===== config.mk =====
export PLATFORM = asap7
export DESIGN_NAME = mixed_wake_scheduler
export DESIGN_NICKNAME = d
export VERILOG_FILES = /design/src/rtl/mixed_wake_scheduler.sv
export SDC_FILE = /design/constraint.sdc
export NUM_CORES = 1
export LEC_CHECK = 0
export ABC_AREA = 1
export BUFFER_PORTS_ARGS = -buffer_cell BUFx2_ASAP7_75t_R
export CAP_MARGIN = 10
export CORE_UTILIZATION = 59
export CORNER = BC
export DETAILED_ROUTE_END_ITERATION = 8
export PLACE_DENSITY = 0.81
export SLEW_MARGIN = 20
export SYNTH_ARGS = -nofsm -noshare
export SYNTH_HDL_FRONTEND = slang
export SYNTH_SLANG_ARGS = --single-unit
export TNS_END_PERCENT = 10

===== constraint.sdc =====
# times in ps, capacitances in fF
create_clock -name clk -period 250 [get_ports clk]
set_input_delay 12.5 -clock clk [delete_from_list [all_inputs] [get_ports clk]]
set_output_delay 12.5 -clock clk [all_outputs]
set_load 10 [all_outputs]

===== src/rtl/mixed_wake_scheduler.sv =====
// Round-robin wake scheduler merging event-style and edge-detected
// level triggers into one valid/ready grant stream with timestamps.
module mixed_wake_scheduler #(
  parameter  int NUM_SRC    = 4,
  parameter  int CNT_W      = 32,
  parameter  int WAKE_LIMIT = 2,
  localparam int SW         = $clog2(NUM_SRC)
) (
  input  logic               clk,
  input  logic               rst_n,
  input  logic [NUM_SRC-1:0] src_mode,
  input  logic [NUM_SRC-1:0] src_in,
  output logic               wake_valid,
  input  logic               wake_ready,
  output logic [SW-1:0]      wake_src,
  output logic [CNT_W-1:0]   wake_time,
  output logic [NUM_SRC-1:0] pending,
  output logic               overflow,
  output logic               done,
  output logic [CNT_W-1:0]   cyc
);

  typedef enum logic [1:0] {
    IDLE,
    OFFER,
    DONE
  } state_t;

  state_t             state;
  state_t             state_nxt;
  logic [NUM_SRC-1:0] prev_in;
  logic [NUM_SRC-1:0] trig;
  logic [NUM_SRC-1:0] clr;
  logic [NUM_SRC-1:0] pend_nxt;
  logic [SW-1:0]      rr_ptr;
  logic [SW-1:0]      rr_nxt;
  logic [SW-1:0]      sel;
  logic [SW:0]        idx;
  logic               found;
  logic [CNT_W-1:0]   wake_count;
  logic               hs;
  logic               grant;
  logic               limit_hit;

  assign trig = (src_mode & src_in & ~prev_in)
              | (~src_mode & src_in);

  assign wake_valid = (state == OFFER);
  assign done       = (state == DONE);
  assign hs         = wake_valid & wake_ready;
  assign grant      = (state == IDLE) & (|pending);

  always_comb begin
    clr = '0;
    for (int i = 0; i < NUM_SRC; i++)
      clr[i] = hs && (wake_src == SW'(i));
  end

  // a retrigger landing on its own clear cycle re-arms the bit
  assign pend_nxt = (pending & ~clr) | trig;

  always_comb begin
    sel   = '0;
    found = 1'b0;
    idx   = '0;
    for (int k = 0; k < NUM_SRC; k++) begin
      idx = {1'b0, rr_ptr} + (SW+1)'(k);
      if (idx >= (SW+1)'(NUM_SRC))
        idx = idx - (SW+1)'(NUM_SRC);
      if (!found && pending[idx[SW-1:0]]) begin
        found = 1'b1;
        sel   = idx[SW-1:0];
      end
    end
  end

  assign rr_nxt = (wake_src == SW'(NUM_SRC-1)) ?
                  '0 : wake_src + SW'(1);

  assign limit_hit = (WAKE_LIMIT != 0) &&
    (({1'b0, wake_count} + (CNT_W+1)'(1))
      == (CNT_W+1)'(WAKE_LIMIT));

  always_comb begin
    state_nxt = state;
    unique case (state)
      IDLE:    if (|pending) state_nxt = OFFER;
      OFFER:   if (wake_ready)
                 state_nxt = limit_hit ? DONE : IDLE;
      DONE:    state_nxt = DONE;
      default: state_nxt = IDLE;
    endcase
  end

  always_ff @(posedge clk or negedge rst_n) begin
    if (!rst_n) state <= IDLE;
    else        state <= state_nxt;
  end

  always_ff @(posedge clk or negedge rst_n) begin
    if (!rst_n) begin
      cyc      <= '0;
      prev_in  <= '0;
      pending  <= '0;
      overflow <= 1'b0;
    end else begin
      cyc     <= cyc + CNT_W'(1);
      prev_in <= src_in;
      pending <= pend_nxt;
      if (|(trig & pending & ~clr))
        overflow <= 1'b1;
    end
  end

  always_ff @(posedge clk or negedge rst_n) begin
    if (!rst_n) begin
      wake_src   <= '0;
      wake_time  <= '0;
      rr_ptr     <= '0;
      wake_count <= '0;
    end else begin
      if (grant) begin
        wake_src  <= sel;
        wake_time <= cyc;
      end
      if (hs) begin
        rr_ptr <= rr_nxt;
        if (wake_count != '1)
          wake_count <= wake_count + CNT_W'(1);
      end
    end
  end

endmodule


==> flow_summary.ini, run 1 <==
[outcome]
status = complete, no violations

[route]
dr.pass1.iters = 4
drt-initial-drc-count = 202
routedWlPerCell_um = 1.741
postRouteAntennaNets = 0
num_vias = 6689
drc_errors = 0
vias_per_cell = 6.370
wl_mm = 1.828

[place]
dp.cells = 996
place.gp.congestion = 0.5825
portBuffers = 83
dpl.hpwl_mm = 1.370
pre_cts_ws_ps = 7.483

[floorplan]
initial_core_util = 0.6052
rows = 46
die_height_um = 14.66
dieArea_um2 = 214.9
die_w_um = 14.66
fp.coreArea_um2 = 156.3
ios = 84

[global_route]
grt_pass1_wl_mm = 2.989
grt_use_total = 0.1081
overflow = 0
grt_max_degree = 41
grt_pass1_vias = 6396

[sta]
finalSetupTns_ps = 0
max_freq_ghz = 4.096
slew_viol_final = 0
holdWs_ps = 4.735
worst_slack_ps = 5.855
slew_headroom = 0.6169
finalHoldViolCount = 0
fin_skew_ps = 4.606
post-route-period-util = 0.9766
period_minus_slack_ps = 244.1
setup_viol = 0
tightest_slew_ps = 122.6

[setup_path]
cp.required_ps = 288
cp-end-kind = register
crit_start = cyc[1]
r2r_start = cyc[1]
crit_fanout = 6
crit_type = register to register
crit_path_start_kind = register
arrival_ps = 282

[power]
ir_worst_vdd_v = 0.003603
leakage_uw = 0.06390
powerDensity_nw_per_um2 = 7796

[clock_tree]
htreeDepth = 3
cts_tree = built
clk_pin_slew_worst_paths_ps = 24
cts.sinks = 111
clock_path_buffers = 2
clockRootBuffer = BUFx4
clock_latency_ps = 53
cts_made_buffers = 9

[logic_synthesis]
synthCells = 703
yosysMostFrequentCell = NOR2x1
yosysSeqAreaShare = 0.4449
async_flop_share = 1.000
synth_compound_area_frac = 0.1292
synth_area_leader_cell = DFFASRHQNx1
synth_comb_area_leader = simple AND/OR/NAND/NOR gates
synth_xor_area_frac = 0.06274
ys_ff_latch = 111
synth_top_cells_by_count = NOR2x1 (147), INVx1 (121), DFFASRHQNx1 (111), NAND2x1 (78), AO21x1 (66)
synthTopCellsByArea = DFFASRHQNx1 (44%), NOR2x1 (14%), NAND2x1 (7.2%)
ys.flop_type = DFFASRHQNx1
synth.distinct_cells = 33
avgSynthCellArea_um2 = 0.1345
synthAdderAreaFrac = 0
synthSimpleGateAreaFrac = 0.2901
syn_area_um2 = 94.58
yosys_warnings = 1
yosys.area.top_type_share = 0.4449

[min_path]
holdCritStartpoint = wake_ready
hold_class = input port to register

[final_layout]
nets = 964
diodes = 0
syn_to_final_growth_pct = 21.12
finalNonFillerCells = 1050
fin_util = 0.7331
num-fill-cells = 770
drive_gt1_frac = 0.2662

[job]
cap_violations = 0
[where the power goes]
group          internal [uW]  switching (uW)  total (uW)  leakage (uW)
logic                   15.1            37.5        52.6        0.0501
registers                431           0.698         431        0.0122
clock network            176             233         409       0.00163
[area by class of cell]
| cell class | count | area [um2] | area share |
|---|---|---|---|
| Multi-Input combinational cell | 451 | 45.84 | 0.4002 |
| Sequential cell | 111 | 42.08 | 0.3673 |
| Timing Repair Buffer | 145 | 11.27 | 0.09838 |
| Inverter | 124 | 5.468 | 0.04773 |
| Tie cell | 111 | 4.855 | 0.04238 |
| Tap cell | 92 | 2.683 | 0.02342 |
| Clock buffer | 13 | 1.633 | 0.01425 |
| Clock inverter | 3 | 0.7290 | 0.006364 |
[logic make-up after synthesis]
family / after synthesis
simple gates: 294
buf+inv: 140
compound gates: 120
flops: 111
xor+xnor: 37
other cells: 1
[routing by layer]
metal,up-vias,track usage,wire (um)
M1,2537,-,-
M5,0,0.03317,58
M3,443,0.2356,981
M7,-,0,0
M4,67,0.02922,190
M2,3642,0.2284,598
M6,0,0,0
[stage by stage]
step	power (uW)	instance area (um2)
6_report	893.1	114.6
5_1_grt	918.7	114.6
4_1_cts	891.9	114.0
3_5_place_dp	485.0	109.2
3_3_place_gp	484.4	109.2
2_1_floorplan	465.3	99.39
[path summary, 6_finish.rpt]
kind,endpoint,slack [ps],cells after the start
worst min-delay path,state[0],5,5
max in group asynchronous,wake_time[14],162,5
worst max-delay path,cyc[23],6,9
worst min register to register,cyc[10],41,1
worst max register to register,cyc[23],6,9
min in group asynchronous,cyc[4],11,4
[worst max-delay path: stages, from the launching register on]
cell         delay (ps)
DFFASRHQNx1          50
NOR2x1               16
NAND2x1              15
OR4x1                39
NOR3x2               21
NAND2x1              13
NOR2x1               19
NAND2x1              14
NOR2x1               15
XOR2x2               27
[flip-flops by register name, indices dropped and copies added (netlist names)]
name / count
cyc: 32
overflow: 1
pending: 4
prev_in: 4
rr_ptr: 2
state: 2
wake_count: 32
wake_src: 2
wake_time: 32
[cells in the final DEF, fill, tap and decap left out, types with 2 or more instances in the layout]
cell type,instances
BUFx3,23
OR5x1,2
TIEHIx1,111
BUFx4,9
AND4x1,3
NOR2x2,6
NOR3x2,2
AO21x1,66
AOI22x1,6
BUFx6f,5
BUFx2,118
AND5x1,2
AO221x1,3
INVx1,121
AND2x2,26
XNOR2x2,2
NAND2x2,5
NOR2x1,146
AND3x1,11
OAI21x1,17
OR2x2,3
XOR2x2,35
INVx2,3
AOI21x1,15
BUFx12,2
DFFASRHQNx1,111
NAND3x1,6
OA21x2,11
NAND2x1,75
NOR3x1,4
[repair_timing]
item,4_1_cts,5_1_grt
setup endpoints to repair,0,28
hold endpoints to repair,49,0
hold buffers,34,0
resized for setup,0,4
setup buffers,0,4
No activity file was read; power rests on OpenSTA's default activity.
==> inputs of run 2 (changes only) <==
Settings changed: CAP_MARGIN 10 to default, CORE_UTILIZATION 59 to 29, PLACE_DENSITY 0.81 to 0.46, RECOVER_POWER from default to 100.
==> run 2 against run 1 <==
Against the previous run:
- the flow now finishes with violations (slew limit)
- combinational power shrank 1%
- global-route usage shrank 4.6 points
- final area grew 1.5%
- flip-flop and latch count is the same
- count of clock-buffer cells in the layout shrank 1
- setup slack gained 0.61 ps
- sequential share of layout area shrank 0.53 points
- hold slack gained 1.2 ps
- non-clock buffer count grew 16
- maximum frequency grew 0.25%
- largest cell class unchanged
==> flow_summary.ini, run 2 (synthesized netlist as in run 1, its figures left out) <==
[clock_tree]
cts_tree = built
cts.sinks = 111
htreeDepth = 3
clock_path_buffers = 2
clk_pin_slew_worst_paths_ps = 25
clockRootBuffer = BUFx4
clock_latency_ps = 53
cts_made_buffers = 9

[route]
wl_m4_um = 110
dr.pass1.iters = 3
m2Wirelength_um = 905
routedWlPerCell_um = 1.804
vias_per_cell = 5.788
drc_errors = 0
drt-initial-drc-count = 107
routed-wl-m3_um = 927
postRouteAntennaNets = 0
wl_mm = 1.995
num_vias = 6402

[setup_path]
r2r_start = wake_count[5]
reg2regPathDepth = 12
cp.required_ps = 300
cp-end-kind = register
r2r_setup_slack_ps = 6
crit_type = register to register
crit_path_start_kind = register
crit_fanout = 4
rr_endpoint = state[1]
arrival_ps = 293

[floorplan]
dieArea_um2 = 402.4
die_w_um = 20.06
die_height_um = 20.06
initial_core_util = 0.2952
fp.coreArea_um2 = 320.4
rows = 66
ios = 84

[outcome]
status = finished, violations left
failed_checks = slew limit

[job]
cap_violations = 0

[final_layout]
fin_util = 0.3628
drive_gt1_frac = 0.2741
layout_commonest_cell = NOR2x1
final_cell_mix = NOR2x1 (147), BUFx2 (137), INVx1 (122), DFFASRHQNx1 (111), TIEHIx1 (111)
final_area_um2 = 116.2
syn_to_final_growth_pct = 22.91
nets = 980
diodes = 0
reg.largest.list = cyc (32), wake_count (32), wake_time (32)
finalNonFillerCells = 1106

[min_path]
hold_class = input port to register
min_to = prev_in[1]
whs_path_depth = 5
holdCritStartpoint = src_in[1]

[sta]
slew_viol_final = 38
fin_skew_ps = 5.086
period_minus_slack_ps = 243.5
finalSetupTns_ps = 0
finalHoldViolCount = 0
slew_headroom = -0.04636
tightest_slew_ps = 334.8
setup_viol = 0
holdWs_ps = 5.970
grt_setup_unrepaired = yes
post-route-period-util = 0.9741
max_freq_ghz = 4.106

[place]
dp.cells = 1045
dpl.hpwl_mm = 1.518
portBuffers = 83
placed_cell_area_um2 = 111.1
place.gp.congestion = 0.5518

[global_route]
grt_pass1_vias = 6156
overflow = 0
grt_pass1_wl_mm = 3.173
grt_max_degree = 85
grt_use_total = 0.06233

[power]
powerDensity_nw_per_um2 = 7448
ir_worst_vdd_v = 0.003374
leakage_uw = 0.06404
## run 2: worst max-delay path by stage
stage | from | end | slack, ps | cells after the start
finish | wake_count[5] | state[1] | 6 | 12
global route | wake_count[5] | state[1] | -4 | 12
CTS | wake_count[0] | state[1] | 3 | 11
detailed placement | wake_count[0] | state[1] | 7 | 11
global placement | wake_count[0] | state[1] | 6 | 11
floorplan | cyc[13] | cyc[28] | 9 | 8
## run 2: per-stage QoR
stage	worst slack (ps)	power, uW
2_1_floorplan	8.565	465.3
3_3_place_gp	6.134	485.3
3_5_place_dp	6.619	485.2
4_1_cts	3.068	877.3
5_1_grt	-4.316	900.7
6_report	6.466	865.8
## run 2: layer usage
| layer | vias up | part of all wire | track usage |
|---|---|---|---|
| M1 | 2569 | - | - |
| M2 | 3570 | 0.45 | 0.1516 |
| M3 | 208 | 0.46 | 0.1163 |
| M4 | 55 | 0.055 | 0.02193 |
| M5 | 0 | 0.026 | 0.01615 |
| M6 | 0 | 0 | 0 |
| M7 | - | 0 | 0 |
## run 2: where the power goes
part           leakage (uW)  total (uW)  internal [uW]  switching [uW]
Combinational        0.0505        52.1           15.2            36.8
Sequential           0.0122         432            431           0.648
Clock               0.00133         382            138             244
## run 2: timing repair
action / 4_1_cts / 5_1_grt
setup buffers: 0 / 6
hold buffers: 39 / 0
endpoints found under the setup margin: 0 / 25
endpoints found under the hold margin: 122 / 0
gates resized for setup: 0 / 3
## run 2: layout make-up
cell class                 instances  area, um2
multi-input combinational        451      45.71
sequential                       111      42.08
tap                              132      3.849
timing repair buffer             161      12.17
clock inverter                     4     0.8311
tie                              111      4.855
fill                            1671      204.2
clock buffer                      12      1.298
inverter                         124      5.453
## run 2: critical path, cell delays in order, from the launching register on
cell	delay, ps
DFFASRHQNx1	58
NOR2x1	19
NAND2x1	18
NOR2x1	19
NAND2x1	22
INVx2	14
AND2x2	21
NOR2x1	13
NOR2x1	12
NAND2x1	10
NOR2x1	10
NAND3x1	13
AOI21x1	8
==> inputs of run 3 (changes only) <==
Settings changed: ABC_AREA 1 to default, PLACE_DENSITY 0.46 to 0.47.
==> run 3 against run 2 <==
Against the previous run:
- the flow finishes with violations (setup timing)
- maximum frequency down 3.7%
- setup slack worse by 9.3 ps
- wire length down 18%
- combinational power rose to 24 times the previous value
- sequential share of layout area up 3.9 points
- clock skew up 0.50 ps
- critical path type unchanged
==> flow_summary.ini, run 3 <==
[clock_tree]
cts_made_buffers = 9
clock_latency_ps = 53
cts_tree = built
cts.sinks = 111
htreeDepth = 3
clock_path_buffers = 2
clk_pin_slew_worst_paths_ps = 25
clockRootBuffer = BUFx4

[sta]
setup_viol = 4
finalHoldViolCount = 0
fin_skew_ps = 5.586
grt_setup_unrepaired = yes
post-route-period-util = 1.011
max_freq_ghz = 3.956
tightest_slew_ps = 120.5
period_minus_slack_ps = 252.8
slew_headroom = 0.6234
slew_viol_final = 0
worst_slack_ps = -2.805

[final_layout]
finalNonFillerCells = 955
diodes = 0
syn_to_final_growth_pct = 30.00
reg.largest.list = cyc (32), wake_count (32), wake_time (32)
final_cell_mix = BUFx2 (141), DFFASRHQNx1 (111), TIEHIx1 (111), INVx1 (89), BUFx3 (52)
drive_gt1_frac = 0.4070
nets = 839
layout_commonest_cell = BUFx2
num-fill-cells = 1414

[min_path]
holdCritStartpoint = wake_ready
min_to = state[0]
whs_path_depth = 5
hold_class = input port to register

[logic_synthesis]
synthCells = 530
synth_comb_area_leader = simple AND/OR/NAND/NOR gates
yosys.area.top_type_share = 0.5215
yosysMostFrequentCell = DFFASRHQNx1
synth.distinct_cells = 27
avgSynthCellArea_um2 = 0.1522
synthAdderAreaFrac = 0
synth_compound_area_frac = 0.1330
synthTopCellsByArea = DFFASRHQNx1 (52%), XNOR2x2 (6.6%), OA21x2 (5.3%)
synth_xor_area_frac = 0.08565
async_flop_share = 1.000
syn_area_um2 = 80.69
ys_ff_latch = 111
synthSimpleGateAreaFrac = 0.1955
synth_area_leader_cell = DFFASRHQNx1
ys.flop_type = DFFASRHQNx1
yosys_warnings = 1
yosysSeqAreaShare = 0.5215
synth_top_cells_by_count = DFFASRHQNx1 (111), INVx1 (89), NAND2x1 (42), OA21x2 (42), OR3x1 (34)

[power]
powerDensity_nw_per_um2 = 24090
ir_worst_vdd_v = 0.009223
leakage_uw = 0.05594

[global_route]
grt_use_total = 0.05795
grt_pass1_wl_mm = 2.652
grt_max_degree = 33
overflow = 0
grt_pass1_vias = 5424

[setup_path]
slowest_stage = DFFASRHQNx1
crit_chain = OR5x1 -> OR4x1 -> OR3x1 -> OR4x1 -> OR4x1 -> OR3x1 -> XNOR2x1
reg2regPathDepth = 7
rr_endpoint = cyc[31]
r2r_start = cyc[4]
r2r_setup_slack_ps = -3
crit_type = register to register
cp.required_ps = 289
crit_path_start_kind = register
arrival_ps = 291
cp_slowest_stage_delay_ps = 46
cp-end-kind = register
cpMostUsedCell = OR4x1
crit_fanout = 3

[place]
pre_cts_ws_ps = 0.1355
dpl.hpwl_mm = 1.244
portBuffers = 83
place.gp.congestion = 0.5515
dp.cells = 906

[floorplan]
die_height_um = 18.68
initial_core_util = 0.2946
fp.coreArea_um2 = 273.9
rows = 61
die_w_um = 18.68
ios = 84
dieArea_um2 = 348.9

[route]
m2Wirelength_um = 702
routedWlPerCell_um = 1.717
routed.top_layer = M5
num_vias = 5726
wl_m4_um = 90
wl_mm = 1.640
dr.pass1.iters = 3
routed-wl-m3_um = 790
drt-initial-drc-count = 86
vias_per_cell = 5.996
drc_errors = 0
postRouteAntennaNets = 0

[outcome]
failed_checks = setup timing
status = finished, violations left

[job]
cap_violations = 0
==> run 3: changes by cell type after synthesis, sizes merged, moves of 9 or more <==
cell   before  now
NAND2      80   42
OAI21      17   26
OR2         3   14
NOR2      152   10
INV       124   89
AO21       66   13
OR3         1   34
XNOR2       2   34
OA21       11   42
OR4         1   17
XOR2       35    9
==> run 3: metrics by stage <==
stage          hold WS, ps  TNS (ps)  total power (uW)  cell area (um2)  utilization
3_3_place_gp         14.73         0              2179            101.1       0.3691
6_report             3.683    -3.020              2527            104.9       0.3829
4_1_cts             0.1399    -6.907              2561            105.5       0.3852
3_5_place_dp         14.83         0              2183            101.1       0.3691
5_1_grt              1.618    -114.8              2614            104.9       0.3829
2_1_floorplan       -4.404    -139.4              1905            85.53            -
==> run 3: report_power, final <==
part | switching [uW] | internal [uW] | total (uW) | leakage [uW]
combinational | 790 | 479 | 1270 | 0.0419
sequential | 120 | 766 | 885 | 0.0127
clock | 255 | 117 | 372 | 0.00131
==> run 3: cell type report <==
class	instances	area [um2]	area share
tap	122	3.558	0.03392
sequential	111	42.08	0.4012
tie	111	4.855	0.04629
clock inverter	6	1.079	0.01029
inverter	89	3.893	0.03711
multi-input combinational	312	33.42	0.3186
timing repair buffer	194	15.02	0.1432
clock buffer	10	0.9914	0.009452
==> run 3: worst max-delay path by stage <==
| stage | slack, ps | startpoint | to | cells past startpoint |
|---|---|---|---|---|
| final | -3 | cyc[4] | cyc[31] | 7 |
| after global routing | -10 | cyc[3] | cyc[31] | 7 |
| after CTS | -4 | cyc[3] | cyc[31] | 7 |
| after detailed placement | 0.1 | cyc[8] | cyc[31] | 7 |
| after global placement | 1 | cyc[4] | cyc[31] | 7 |
| after floorplan | -29 | cyc[1] | cyc[31] | 7 |
==> run 3: critical path: cells and delay by family (launching register included) <==
family        cells  cell delay, ps
xor+xnor          1              10
flops             1              46
simple gates      6             183
==> run 3: cell families (layout without fill, tap and decap cells) <==
group / count (synthesis) / after routing
AOI/OAI and AO/OA: 98 / 98
other: 1 / 111
and+or+nand+nor: 171 / 171
xor gates and xnor gates: 43 / 43
DFF: 111 / 111
buffers and inverters: 106 / 299
==> run 3: what timing repair did <==
| item | CTS | global route |
|---|---|---|
| endpoints found under the hold margin | 44 | 1 |
| pin swaps | 0 | 8 |
| gates resized for setup | 0 | 2 |
| setup buffers | 1 | 0 |
| endpoints found under the setup margin | 4 | 23 |
| hold buffers | 31 | 1 |
==> run 3: per-layer routing <==
layer,up-vias,GRT usage
M1,2205,-
M2,3270,0.1408
M3,197,0.1134
M4,54,0.01382
M5,0,0.01673
M6,0,0
M7,-,0
